==> config.mk <==
export PLATFORM = ihp-sg13g2
export DESIGN_NAME = frq_divider_rom_ctl
export DESIGN_NICKNAME = d
export VERILOG_FILES = /design/src/rtl/frq_divider_rom_ctl.sv
export SDC_FILE = /design/constraint.sdc
export NUM_CORES = 1
export LEC_CHECK = 0
export ABC_AREA = 0
export BUFFER_PORTS_ARGS = -buffer_cell sg13g2_buf_2
export CAP_MARGIN = 20
export CORE_MARGIN = 25
export CORE_UTILIZATION = 27
export DETAILED_ROUTE_END_ITERATION = 8
export GPL_TIMING_DRIVEN = 0
export SYNTH_ARGS = -nofsm -noshare
export SYNTH_HDL_FRONTEND = slang
export SYNTH_SLANG_ARGS = --single-unit
==> constraint.sdc <==
create_clock -name clk -period 1.63 [get_ports clk]
set_clock_uncertainty 0.2 [all_clocks]
set_input_delay 0.163 -clock clk [delete_from_list [all_inputs] [get_ports clk]]
set_output_delay 0.163 -clock clk [all_outputs]
set_load 0.01 [all_outputs]
==> src/rtl/frq_divider_rom_ctl.sv <==
// rtl/frq_divider_rom_ctl.sv - ROM-indexed glitch-free clock divider with run/stop control
// Optional select synchroniser: define FRQ_DIV_SEL_SYNC_EN.
module frq_divider_rom_ctl #(
    parameter int SEL_W = 5,
    parameter int CNT_W = 18
) (
    input  logic             clk,
    input  logic             reset_n,
    input  logic             en,
    input  logic [SEL_W-1:0] f_select,
    output logic             clk_out,
    output logic             tick,
    output logic             pending,
    output logic [CNT_W-1:0] ratio
);
    typedef enum logic [1:0] {
        IDLE = 2'd0,
        HIGH = 2'd1,
        LOW  = 2'd2
    } state_t;

    localparam int               WIDE_W = CNT_W + 2;
    localparam logic [CNT_W-1:0] R_MAX  = '1;

    logic [SEL_W-1:0] sel_s;

`ifdef FRQ_DIV_SEL_SYNC_EN
    logic [SEL_W-1:0] sel_meta_q, sel_meta_d;
    logic [SEL_W-1:0] sel_sync_q, sel_sync_d;

    always_comb begin
        sel_meta_d = f_select;
        sel_sync_d = sel_meta_q;
    end

    always_ff @(posedge clk or negedge reset_n) begin
        if (!reset_n) begin
            sel_meta_q <= '0;
            sel_sync_q <= '0;
        end else begin
            sel_meta_q <= sel_meta_d;
            sel_sync_q <= sel_sync_d;
        end
    end

    assign sel_s = sel_sync_q;
`else
    assign sel_s = f_select;
`endif

    // Ratio ROM: (2 | k[0]) << (k >> 1), computed two bits wider so saturation is detectable.
    logic [SEL_W-2:0]  rom_shift;
    logic [WIDE_W-1:0] rom_wide;
    logic [CNT_W-1:0]  rom_ratio;
    logic [CNT_W-1:0]  rom_high;
    logic [CNT_W-1:0]  rom_low;

    always_comb begin
        rom_shift = sel_s[SEL_W-1:1];
        rom_wide  = '0;
        rom_ratio = R_MAX;
        if (int'(rom_shift) <= CNT_W) begin
            rom_wide = (WIDE_W'(2) | WIDE_W'(sel_s[0])) << rom_shift;
            if (rom_wide <= WIDE_W'(R_MAX)) begin
                rom_ratio = rom_wide[CNT_W-1:0];
            end
        end
        rom_high = rom_ratio >> 1;
        rom_low  = rom_ratio - rom_high;
    end

    state_t           state_q, state_d;
    logic             clk_out_q, clk_out_d;
    logic             tick_q, tick_d;
    logic             pending_q, pending_d;
    logic [CNT_W-1:0] ratio_q, ratio_d;
    logic [CNT_W-1:0] low_q, low_d;
    logic [CNT_W-1:0] cnt_q, cnt_d;
    logic [SEL_W-1:0] sel_act_q, sel_act_d;
    logic             load;

    always_comb begin
        state_d   = state_q;
        clk_out_d = clk_out_q;
        tick_d    = 1'b0;
        ratio_d   = ratio_q;
        low_d     = low_q;
        cnt_d     = cnt_q;
        sel_act_d = sel_act_q;
        load      = 1'b0;

        case (state_q)
            IDLE: begin
                if (en) begin
                    load = 1'b1;
                end
            end
            HIGH: begin
                if (cnt_q == '0) begin
                    state_d   = LOW;
                    clk_out_d = 1'b0;
                    cnt_d     = low_q - CNT_W'(1);
                end else begin
                    cnt_d = cnt_q - CNT_W'(1);
                end
            end
            LOW: begin
                if (cnt_q == '0) begin
                    // Period boundary: the only place a new ratio or a stop takes effect.
                    if (en) begin
                        load = 1'b1;
                    end else begin
                        state_d   = IDLE;
                        ratio_d   = '0;
                        low_d     = '0;
                        sel_act_d = '0;
                    end
                end else begin
                    cnt_d = cnt_q - CNT_W'(1);
                end
            end
            default: begin
                state_d = IDLE;
            end
        endcase

        if (load) begin
            state_d   = HIGH;
            clk_out_d = 1'b1;
            tick_d    = 1'b1;
            ratio_d   = rom_ratio;
            low_d     = rom_low;
            cnt_d     = rom_high - CNT_W'(1);
            sel_act_d = sel_s;
        end

        pending_d = (state_d != IDLE) && (sel_s != sel_act_d);
    end

    always_ff @(posedge clk or negedge reset_n) begin
        if (!reset_n) begin
            state_q   <= IDLE;
            clk_out_q <= 1'b0;
            tick_q    <= 1'b0;
            pending_q <= 1'b0;
            ratio_q   <= '0;
            low_q     <= '0;
            cnt_q     <= '0;
            sel_act_q <= '0;
        end else begin
            state_q   <= state_d;
            clk_out_q <= clk_out_d;
            tick_q    <= tick_d;
            pending_q <= pending_d;
            ratio_q   <= ratio_d;
            low_q     <= low_d;
            cnt_q     <= cnt_d;
            sel_act_q <= sel_act_d;
        end
    end

    assign clk_out = clk_out_q;
    assign tick    = tick_q;
    assign pending = pending_q;
    assign ratio   = ratio_q;

endmodule

==> results of run 1 <==
## through the flow
step | hold WS, ps | instance area, um2 | power, mW
CTS | 4.21 | 6640 | 3.18
detailed placement | 83.3 | 5910 | 2.37
global placement | 78.3 | 5720 | 2.35
global route | 20.1 | 6830 | 3.31
finish | 17.1 | 6830 | 3.18
floorplan | 60.0 | 5490 | 2.22
## cell usage after synthesis, types with 7 or more instances
cell type and instances:
a21o_1 8, nor4_1 7, nand2_1 44, dfrbpq_1 47, nor3_1 14, xnor2_1 9, nor2_1 27, nand3_1 27
inv_1 18, a21oi_1 33, nand2b_1 15, o21ai_1 55, a22oi_1 11, buf_1 30
## per-layer routing
layer   part of all wire  wire length [um]  GRT usage  up-vias
Metal1                 -                 -          -     1613
Metal2              0.49              6930      0.129     1538
Metal3              0.41              5750     0.0762      174
Metal4             0.091              1280    0.00693        4
Metal5            0.0032                45          0        -
## final timing paths
check,from,end,depth (start not counted)
setup / recovery,cnt_q[15],low_q[2],9
hold / removal,en,clk_out,3
setup reg to reg,cnt_q[15],low_q[2],9
hold reg to reg,ratio[1],ratio[1],2
max in group asynchronous,reset_n,low_q[2],4
min in group asynchronous,reset_n,cnt_q[17],3
## flip-flops by register name (all words and copies together), names as in the netlist
register	count
clk_out	1
cnt_q	18
low_q	16
pending	1
ratio	3
sel_act_q	5
state_q	2
tick	1
## kinds of logic (layout without fill, tap and decap cells)
family                 after synthesis  in the layout  synth area share
AO/OA/AOI/OAI                      110            110             0.194
AND/OR/NAND/NOR                    170            170             0.277
flip-flops                          47             47             0.420
XOR/XNOR                            13             13            0.0344
multiplexers                         1              1           0.00331
buffers and inverters               53            163            0.0698
other                                1              1           0.00132
## worst min-delay path, stage by stage
cell and delay [ps]:
buf_2 90, a21oi_1 80, a21oi_1 30
## report_power, final
group	internal, mW	switching, mW
clock	0.449	0.305
combinational	0.223	0.270
sequential	1.81	0.125
total	2.48	0.700
## area by class of cell
type / instances / area, um2
Fill cell: 1326 / 13000
Multi-Input combinational cell: 294 / 2900
Sequential cell: 47 / 2320
Timing Repair Buffer: 97 / 958
Buffer: 31 / 285
Clock buffer: 15 / 256
Inverter: 19 / 109
Tie cell: 1 / 7.26
Clock inverter: 1 / 5.44
## placed cells by master, fill, tap and decap left out, drive strengths merged
| cell type | n |
|---|---|
| or2 | 6 |
| a22oi | 11 |
| nor4 | 10 |
| tielo | 1 |
| or4 | 3 |
| xnor2 | 9 |
| a21o | 8 |
| nor2 | 27 |
| nand4 | 2 |
| o21ai | 55 |
| a221oi | 3 |
| nand3 | 27 |
| and4 | 1 |
| and2 | 6 |
| a21oi | 33 |
| xor2 | 4 |
| nand2 | 45 |
| nand2b | 15 |
| mux2 | 1 |
| inv | 20 |
| nand3b | 5 |
| buf | 143 |
| and3 | 1 |
| or3 | 2 |
| dfrbpq | 47 |
| nor3 | 14 |
| nor2b | 6 |
## timing repair
action	in CTS	in global routing
setup buffers	37	13
pin swaps	18	25
setup endpoints to repair	47	45
gates resized for setup	38	25
gates cloned	0	0
==> reports/metrics.yaml, run 1 <==
mappedNetlistArea_um2: 5480
hold_violations: 0
outcome: "complete, but fails checks"
regToRegSetupSlack_ps: -80
clkTransAtPathRegs_ps: 30
worst_ep_required_time_ps: 1470
drt.antenna.violating_nets: 0
antennaDiodeCount: 0
crit_slowest_cell: "nor4_2"
timing.final.setup_violations: 32
die-height_um: 193
endpoint_kind: "register"
slew_at_the_pin_closest_to_its_max_slew_limit_ps: 257
core_area_um2: 19800
max_slew_margin: 0.898
tritoncts: "built"
final_core_utilization: 0.345
initial_utilization: 0.277
period_needed_ps: 1710
vdd_ir_drop_max_v: 0.00389
power_leakage_nw: 843
number_of_vias_in_the_routed_layout: 3329
top_cells_by_area_in_the_synthesized_netlist: "dfrbpq_1 42%, o21ai_1 9.1%, nand2_1 5.8%, a21oi_1 5.5%, nand3_1 4.5%"
yosys_register_bits: 47
syn_avg_cell_area_um2: 13.9
drt_drc_violations_left: 0
max_freq_mhz: 585
syn_to_final_growth_pct: 24.6
floorplan.rows: 37
critical_path_arrival_ps: 1550
cts_buffer_depth: 2
total_number_of_tap_cells: 0
yosys_most_used_dff: "dfrbpq_1"
root_buffer_cell: "buf_8"
detail_route.iter0.violations: 309
floorplan.io_pins: 29
cts.sinks: 47
track_usage: 0.0514
hpwlAfterDp_um: 10400
synth.distinct_cells: 33
h-tree-depth: 3
synth_largest_area_cell: "dfrbpq_1"
pwr_per_cell_area_nw_per_um2: 466
drt_wl_total_um: 14000
crit_family: "simple AND/OR/NAND/NOR gates"
numPortBuffers: 25
placed_cells: 446
min-delay-path-class: "in2reg"
postLayoutSetupSlackWorst_ps: -79.2
critical_setup_path_class: "reg2reg"
pin_count_of_the_biggest_net_entering_global_routing: 9
crit_path_start_kind: "register"
grt_remaining_overflow: 0
violations: "setup timing"
worstPathMaxFanout: 6
antenna_found_initial: 0
timing.max_cap.violations: 0
fp.dieArea_um2: 37100
drive_gt1_frac: 0.182
worst_skew_pair.late_latency_ps: 180
detail_route.vias_per_cell: 6.59
post-place-ws_ps: -784
hold_buffers: 0
layout.cells.non_filler: 505
fin_crit_sh: 1.05
final_nets: 508
cts_made_buffers: 9
grt_first_pass_wirelength_um: 21400
gp_congestion: 0.471
firstDrtPassIters: 5
slew_violations: 0
timing.critical_path.slowest_cell_delay_ps: 250
syn_inst_count: 395
routedWlPerCell_um: 27.7
synth_top_area_share: 0.420
chipWidth_um: 193
rsz_0062_raised_after_global_routing: "yes"
number_of_max_fanout_violations_in_the_final_report: 0
synth-warning-count: 1
grt_pass1_vias: 3298
worstPathBufferInverterCount: 3
worstPathCellList: "nor4_2 > nand2_2 > o21ai_1 > nand2_2 > inv_4 > buf_8 > buf_16 > nand3_1 > o21ai_1"
synthesis.nets: 403
register_area_share_after_synthesis: 0.420
setup_tns_after_final_layout_ps: -1120
Note: power is estimated with default switching activity, not from simulation.
==> run 2, diff against run 1 <==
BUFFER_PORTS_ARGS = -buffer_cell sg13g2_buf_1   (was -buffer_cell sg13g2_buf_2)
SETUP_SLACK_MARGIN = 0.15   (was default)
==> run 2 against run 1 <==
Setup slack lost 71 ps. Count of clock-buffer cells in the layout shrank 1. The flow still finishes with violations (setup timing). Worst hold slack gained 53 ps. Non-clock buffer count grew 23. Sequential share of layout area shrank 2.3 points. Cell count grew 4.4%. Largest power group unchanged. Die area is the same. Critical path depth grew 3. Register-to-register slack lost 70 ps. Flip-flop and latch count is the same.
==> reports/metrics.yaml, run 2 (synthesized netlist as in run 1, its figures left out) <==
pwr_per_cell_area_nw_per_um2: 441  # -5.4%
clkPwrFrac: 0.235  # -0.002
routedWlPerCell_um: 28.9  # +4.3%
timing.final.setup_violations: 43  # +34%
hold_violations: 0  # unchanged
chipWidth_um: 193  # unchanged
number_of_max_fanout_violations_in_the_final_report: 0  # unchanged
drive_gt1_frac: 0.171  # -0.0114
min-delay-path-class: "in2reg"
detail_route.wirelength.metal2_um: 7570  # +9.3%
violations: "setup timing"
share_seq_of_total_power: 0.600  # -0.008
max_freq_mhz: 562  # -4.0%
firstDrtPassIters: 5  # unchanged
pin_count_of_the_biggest_net_entering_global_routing: 9  # unchanged
filler_cell_count: 1264  # -4.7%
tritoncts: "built"
worstPathMaxFanout: 7  # +1
drt_wl_total_um: 15200  # +8.8%
worst_ep_required_time_ps: 1470  # about the same
slew_at_the_pin_closest_to_its_max_slew_limit_ps: 312  # +55.5 ps
die-height_um: 193  # unchanged
period_needed_ps: 1780  # +71.4 ps
floorplan.io_pins: 29  # unchanged
detail_route.vias_per_cell: 6.68  # +1.4%
rsz_0062_raised_after_global_routing: "yes"
core_area_um2: 19800  # unchanged
timing.critical_path.slowest_cell_delay_ps: 200  # -50 ps
track_usage: 0.0544  # +0.00301
final_area_um2: 7320  # +7.2%
intPower_mw: 2.49  # +0.22%
p_sw_frac: 0.229  # +0.00928
gp_congestion: 0.471  # about the same
vdd_ir_drop_max_v: 0.00598  # +54%
most_common_library_cell_in_the_layout_ignoring_fill_and_taps: "buf_1"
cts_made_buffers: 9  # unchanged
place_area_um2: 5860  # -0.77%
most_used_cells_in_the_layout_excluding_fill_and_tap_cells: "110 x buf_1, 55 x o21ai_1, 40 x dfrbpq_1, 39 x nand2_1, 32 x buf_8"
regToRegStartpoint: "cnt_q[11]"
critical_path_arrival_ps: 1630  # +80 ps
timing.max_cap.violations: 0  # unchanged
hold_buffers: 0  # unchanged
numPortBuffers: 25  # unchanged
outcome: "complete, but fails checks"
total_number_of_tap_cells: 0  # unchanged
metal4_wirelength_um: 1480  # +15%
drt_drc_violations_left: 0  # unchanged
drt.antenna.violating_nets: 0  # unchanged
floorplan.rows: 37  # unchanged
hpwlAfterDp_um: 10400  # about the same
endpoint_kind: "register"
postLayoutSetupSlackWorst_ps: -151  # -71.4 ps
grt_pass1_vias: 3397  # +3.0%
h-tree-depth: 3  # unchanged
number_of_vias_in_the_routed_layout: 3522  # +5.8%
max_slew_margin: 0.876  # -0.0221
slew_violations: 0  # unchanged
final_core_utilization: 0.370  # +0.0249
detail_route.iter0.violations: 365  # +18%
largest_reg_flops: 18  # unchanged
worst_skew_pair.late_latency_ps: 180  # about the same
initial_utilization: 0.277  # unchanged
cts.sinks: 47  # unchanged
antennaDiodeCount: 0  # unchanged
reg_top3: "cnt_q x18, low_q x16, sel_act_q x5"
grt_first_pass_wirelength_um: 22900  # +7.3%
crit_slowest_cell: "dfrbpq_1"
detailroute.wirelength.metal3_um: 6180  # +7.6%
worst_hold_startpoint: "en"
worstPathCellList: "nor4_2 > nand3_1 > buf_4 > buf_8 > o21ai_1 > buf_2 > nand2_2 > inv_4 > buf_8 > buf_16 > nand3_1 > o21ai_1"
clkTransAtPathRegs_ps: 30  # about the same
fin_crit_sh: 1.09  # +0.0438
power_leakage_nw: 830  # -1.5%
timing.critical_path.from: "cnt_q[11]"
antenna_found_initial: 0  # unchanged
final_nets: 531  # +4.5%
critical_setup_path_class: "reg2reg"
finalPower_mw: 3.23  # +1.4%
cts_buffer_depth: 2  # unchanged
fp.dieArea_um2: 37100  # unchanged
crit_path_start_kind: "register"
regMostFlops: "cnt_q"
syn_to_final_growth_pct: 33.6
root_buffer_cell: "buf_8"
comb_power_share: 0.165  # +0.010
p_sw_mw: 0.740  # +5.7%
grt_remaining_overflow: 0  # unchanged
-- run 2: worst max-delay path, delay by kind of cell, from the launching register on --
kind / cells / cell delay, ps
AO/OA/AOI/OAI: 2 / 230
buffers and inverters: 6 / 490
flip-flops: 1 / 200
AND/OR/NAND/NOR: 4 / 520
-- run 2: metrics by stage --
step           cells  TNS [ps]  setup WS (ps)  hold slack, ps
6_report         527     -4050           -151            70.0
5_1_grt          527     -7650           -254            57.3
4_1_cts          517     -2220           -109            56.2
3_5_place_dp     446    -24730           -756            78.2
3_3_place_gp     420    -18210           -385            77.4
2_1_floorplan    395     -64.0          -12.2            60.0
-- run 2: worst paths after layout --
path	slack, ps	cells past startpoint	endpoint
worst max-delay path	-150	12	low_q[6]
worst min-delay path	70	3	clk_out
max in group asynchronous	540	4	low_q[10]
worst min register to register	90	2	ratio[0]
worst max register to register	-150	12	low_q[6]
min in group asynchronous	150	2	cnt_q[17]
-- run 2: final cells by class --
type | count | area (um2) | area share
Buffer | 34 | 376 | 0.0513
Clock buffer | 14 | 249 | 0.0339
Clock inverter | 1 | 5.44 | 0.000743
Inverter | 19 | 109 | 0.0149
Multi-Input combinational cell | 294 | 2920 | 0.398
Sequential cell | 47 | 2320 | 0.316
Tie cell | 1 | 7.26 | 0.000991
Timing Repair Buffer | 117 | 1350 | 0.184
-- run 2: what timing repair did --
action	in CTS	in global routing
pin swaps	32	18
gates resized for setup	86	19
setup buffers	56	10
endpoints found under the setup margin	47	47
gates cloned	0	0
-- run 2: routing by layer --
metal / global-route usage / vias to the layer above / share of wire
Metal5: 0 / - / 0
Metal4: 0.00535 / 2 / 0.097
Metal3: 0.0789 / 221 / 0.41
Metal2: 0.141 / 1639 / 0.50
Metal1: - / 1660 / -
-- run 2: power by group through the flow --
stage / registers [mW] / clock network, mW / logic [mW]
6_report: 1.94 / 0.760 / 0.533
4_1_cts: 1.93 / 0.767 / 0.499
3_3_place_gp: 1.94 / 0 / 0.407
5_1_grt: 1.95 / 0.815 / 0.588
2_1_floorplan: 1.91 / 0 / 0.315
3_5_place_dp: 1.94 / 0 / 0.425
==> run 3, diff against run 2 <==
BUFFER_PORTS_ARGS = default   (was -buffer_cell sg13g2_buf_1)
DONT_BUFFER_PORTS = 1   (was default)
SKIP_LAST_GASP = 1   (was default)
==> run 3 against run 2 <==
The flow finishes with violations (fanout limit, setup timing). Maximum frequency is 1.6% higher. Flip-flop and latch count stayed put. Cell count is 6.5% lower. First-iteration DRC count is 32% lower. Via count is 7.1% lower. Non-clock buffer count is 35 lower. Design area is 3.6% lower. Utilization is 1.3 points lower. Clock power hardly changed. Die area stayed put. Global-route usage is 0.11 points lower. Register-to-register slack better by 30 ps.
==> reports/metrics.yaml, run 3 (synthesized netlist as in run 1, its figures left out) <==
hold_ws_ps: 1.73  # -68.3 ps
timing.final.setup_violations: 36  # -16%
chipWidth_um: 193  # unchanged
drt_wl_total_um: 14600  # -4.3%
outcome: "complete, but fails checks"
floorplan.io_pins: 29  # unchanged
firstDrtPassIters: 4  # -1
detail_route.vias_per_cell: 6.63  # -0.72%
timing.max_cap.violations: 0  # unchanged
antennaDiodeCount: 0  # unchanged
total_number_of_tap_cells: 0  # unchanged
gp_congestion: 0.471  # about the same
reg_top3: "cnt_q x18, low_q x16, sel_act_q x5"
largest_reg_flops: 18  # unchanged
antenna_found_initial: 0  # unchanged
slew_violations: 0  # unchanged
worstPathMaxFanout: 5  # -2
violations: "fanout limit, setup timing"
vdd_ir_drop_max_v: 0.00459  # -23%
comb_power_share: 0.167  # +0.002
max_slew_margin: 0.875  # about the same
period_needed_ps: 1750  # -28.1 ps
whs_path_depth: 3  # unchanged
grt_pass1_vias: 3280  # -3.4%
initial_utilization: 0.277  # unchanged
routedWlPerCell_um: 29.6  # +2.3%
regMostFlops: "cnt_q"
r2r_cells: 12  # unchanged
critical_path_arrival_ps: 1610  # -20 ps
syn_to_final_growth_pct: 28.8
place_area_um2: 5620  # -4.1%
final_nets: 496  # -6.6%
worst_hold_startpoint: "f_select[2]"
numPortBuffers: 0  # -100%
worst_ep_required_time_ps: 1480  # about the same
cts_buffer_depth: 2  # unchanged
pin_count_of_the_biggest_net_entering_global_routing: 48  # +39
most_common_library_cell_in_the_layout_ignoring_fill_and_taps: "buf_1"
critical_path.reg2reg.endpoint: "cnt_q[13]"
die-height_um: 193  # unchanged
critical_setup_path_class: "reg2reg"
hold_violations: 0  # unchanged
rsz_0062_raised_after_global_routing: "yes"
pwr_per_cell_area_nw_per_um2: 460  # +4.4%
p_sw_frac: 0.227  # -0.00228
floorplan.rows: 37  # unchanged
cts.sinks: 47  # unchanged
clkTransAtPathRegs_ps: 30  # about the same
most_used_cells_in_the_layout_excluding_fill_and_tap_cells: "74 x buf_1, 55 x o21ai_1, 41 x nand2_1, 37 x dfrbpq_1, 28 x buf_8"
hpwlAfterDp_um: 10000  # -3.8%
root_buffer_cell: "buf_8"
intPower_mw: 2.51  # +1.0%
grt_first_pass_wirelength_um: 22300  # -2.8%
core_area_um2: 19800  # unchanged
slew_at_the_pin_closest_to_its_max_slew_limit_ps: 312  # +0.214 ps
clkPwrFrac: 0.235  # about the same
fp.dieArea_um2: 37100  # unchanged
postLayoutSetupSlackWorst_ps: -122  # +28.1 ps
max_freq_mhz: 571  # +1.6%
number_of_max_fanout_violations_in_the_final_report: 1  # +1
grt_remaining_overflow: 0  # unchanged
tritoncts: "built"
track_usage: 0.0533  # -0.00109
setup_tns_after_final_layout_ps: -2220  # +1830 ps
regToRegSetupSlack_ps: -120  # +30 ps
final_core_utilization: 0.357  # -0.0132
cts_made_buffers: 9  # unchanged
regToRegStartpoint: "cnt_q[3]"
detail_route.iter0.violations: 250  # -32%
endpoint_kind: "register"
share_seq_of_total_power: 0.599  # about the same
fin_crit_sh: 1.08  # -0.0173
number_of_vias_in_the_routed_layout: 3271  # -7.1%
drt.antenna.violating_nets: 0  # unchanged
power_leakage_nw: 844  # +1.7%
drive_gt1_frac: 0.183  # +0.0118
p_sw_mw: 0.738  # -0.30%
h-tree-depth: 3  # unchanged
post-place-ws_ps: -789  # -33.3 ps
min_to: "low_q[10]"
min-delay-path-class: "in2reg"
final_area_um2: 7060  # -3.6%
crit_path_start_kind: "register"
filler_cell_count: 1268  # +0.32%
worst_skew_pair.late_latency_ps: 180  # about the same
drt_drc_violations_left: 0  # unchanged
## run 3: cell types whose count changed in the layout (fill, tap and decap cells not counted), moves of 2 or more
cell and change:
buf_8 -4, nand2_1 +2, buf_1 -36, nand2_2 -2, dfrbpq_1 -3, a21oi_2 +3, dfrbpq_2 +3, a21oi_1 -3
dlygate4sd3_1 +7
## run 3: power by group through the flow
stage	registers [mW]	logic, mW	clock network, mW
finish	1.95	0.542	0.763
detailed placement	1.94	0.392	0
global placement	1.93	0.377	0
CTS	1.93	0.471	0.772
floorplan	1.91	0.315	0
global route	1.96	0.596	0.819
## run 3: how the worst max path moves through the flow
stage | end | slack (ps) | start | cells past startpoint
after detailed placement | low_q[6] | -790 | cnt_q[2] | 11
after global placement | cnt_q[13] | -420 | cnt_q[2] | 7
final | cnt_q[13] | -120 | cnt_q[3] | 12
after floorplan | low_q[10] | -10 | cnt_q[3] | 9
after global routing | cnt_q[12] | -220 | cnt_q[13] | 9
after CTS | low_q[6] | -80 | cnt_q[9] | 13
## run 3: metrics by stage
| stage | cells | total power [mW] |
|---|---|---|
| CTS | 474 | 3.18 |
| floorplan | 395 | 2.22 |
| detailed placement | 413 | 2.34 |
| finish | 493 | 3.25 |
| global placement | 395 | 2.31 |
| global route | 493 | 3.37 |
## run 3: area by class of cell
cell class / count / area (um2) / share of cell area
clock inverter: 1 / 5.44 / 0.000771
tie: 1 / 7.26 / 0.00103
multi-input combinational: 294 / 2940 / 0.416
inverter: 19 / 109 / 0.0154
clock buffer: 15 / 256 / 0.0362
sequential: 47 / 2320 / 0.329
timing repair buffer: 82 / 1040 / 0.147
buffer: 34 / 386 / 0.0547
## run 3: routing by layer
layer	vias up	wire, um	global-route usage
Metal3	134	6000	0.0774
Metal1	1592	-	-
Metal4	0	943	0.00572
Metal2	1545	7630	0.138
Metal5	-	0	0
## run 3: timing repair
action	4_1_cts	5_1_grt
hold endpoints to repair	55	48
hold buffers	5	3
setup endpoints to repair	47	47
setup buffers	40	16
pin swaps	25	30
resized for setup	67	29
## run 3: critical path, cell delays in order, from the launching register on
cell and delay, ps:
dfrbpq_2 190, nor4_2 160, nand3_1 110, buf_4 100
buf_8 70, o21ai_1 80, buf_2 120, buf_1 90
buf_8 80, nand4_1 120, buf_4 120, nand2b_1 110
nand3_1 70
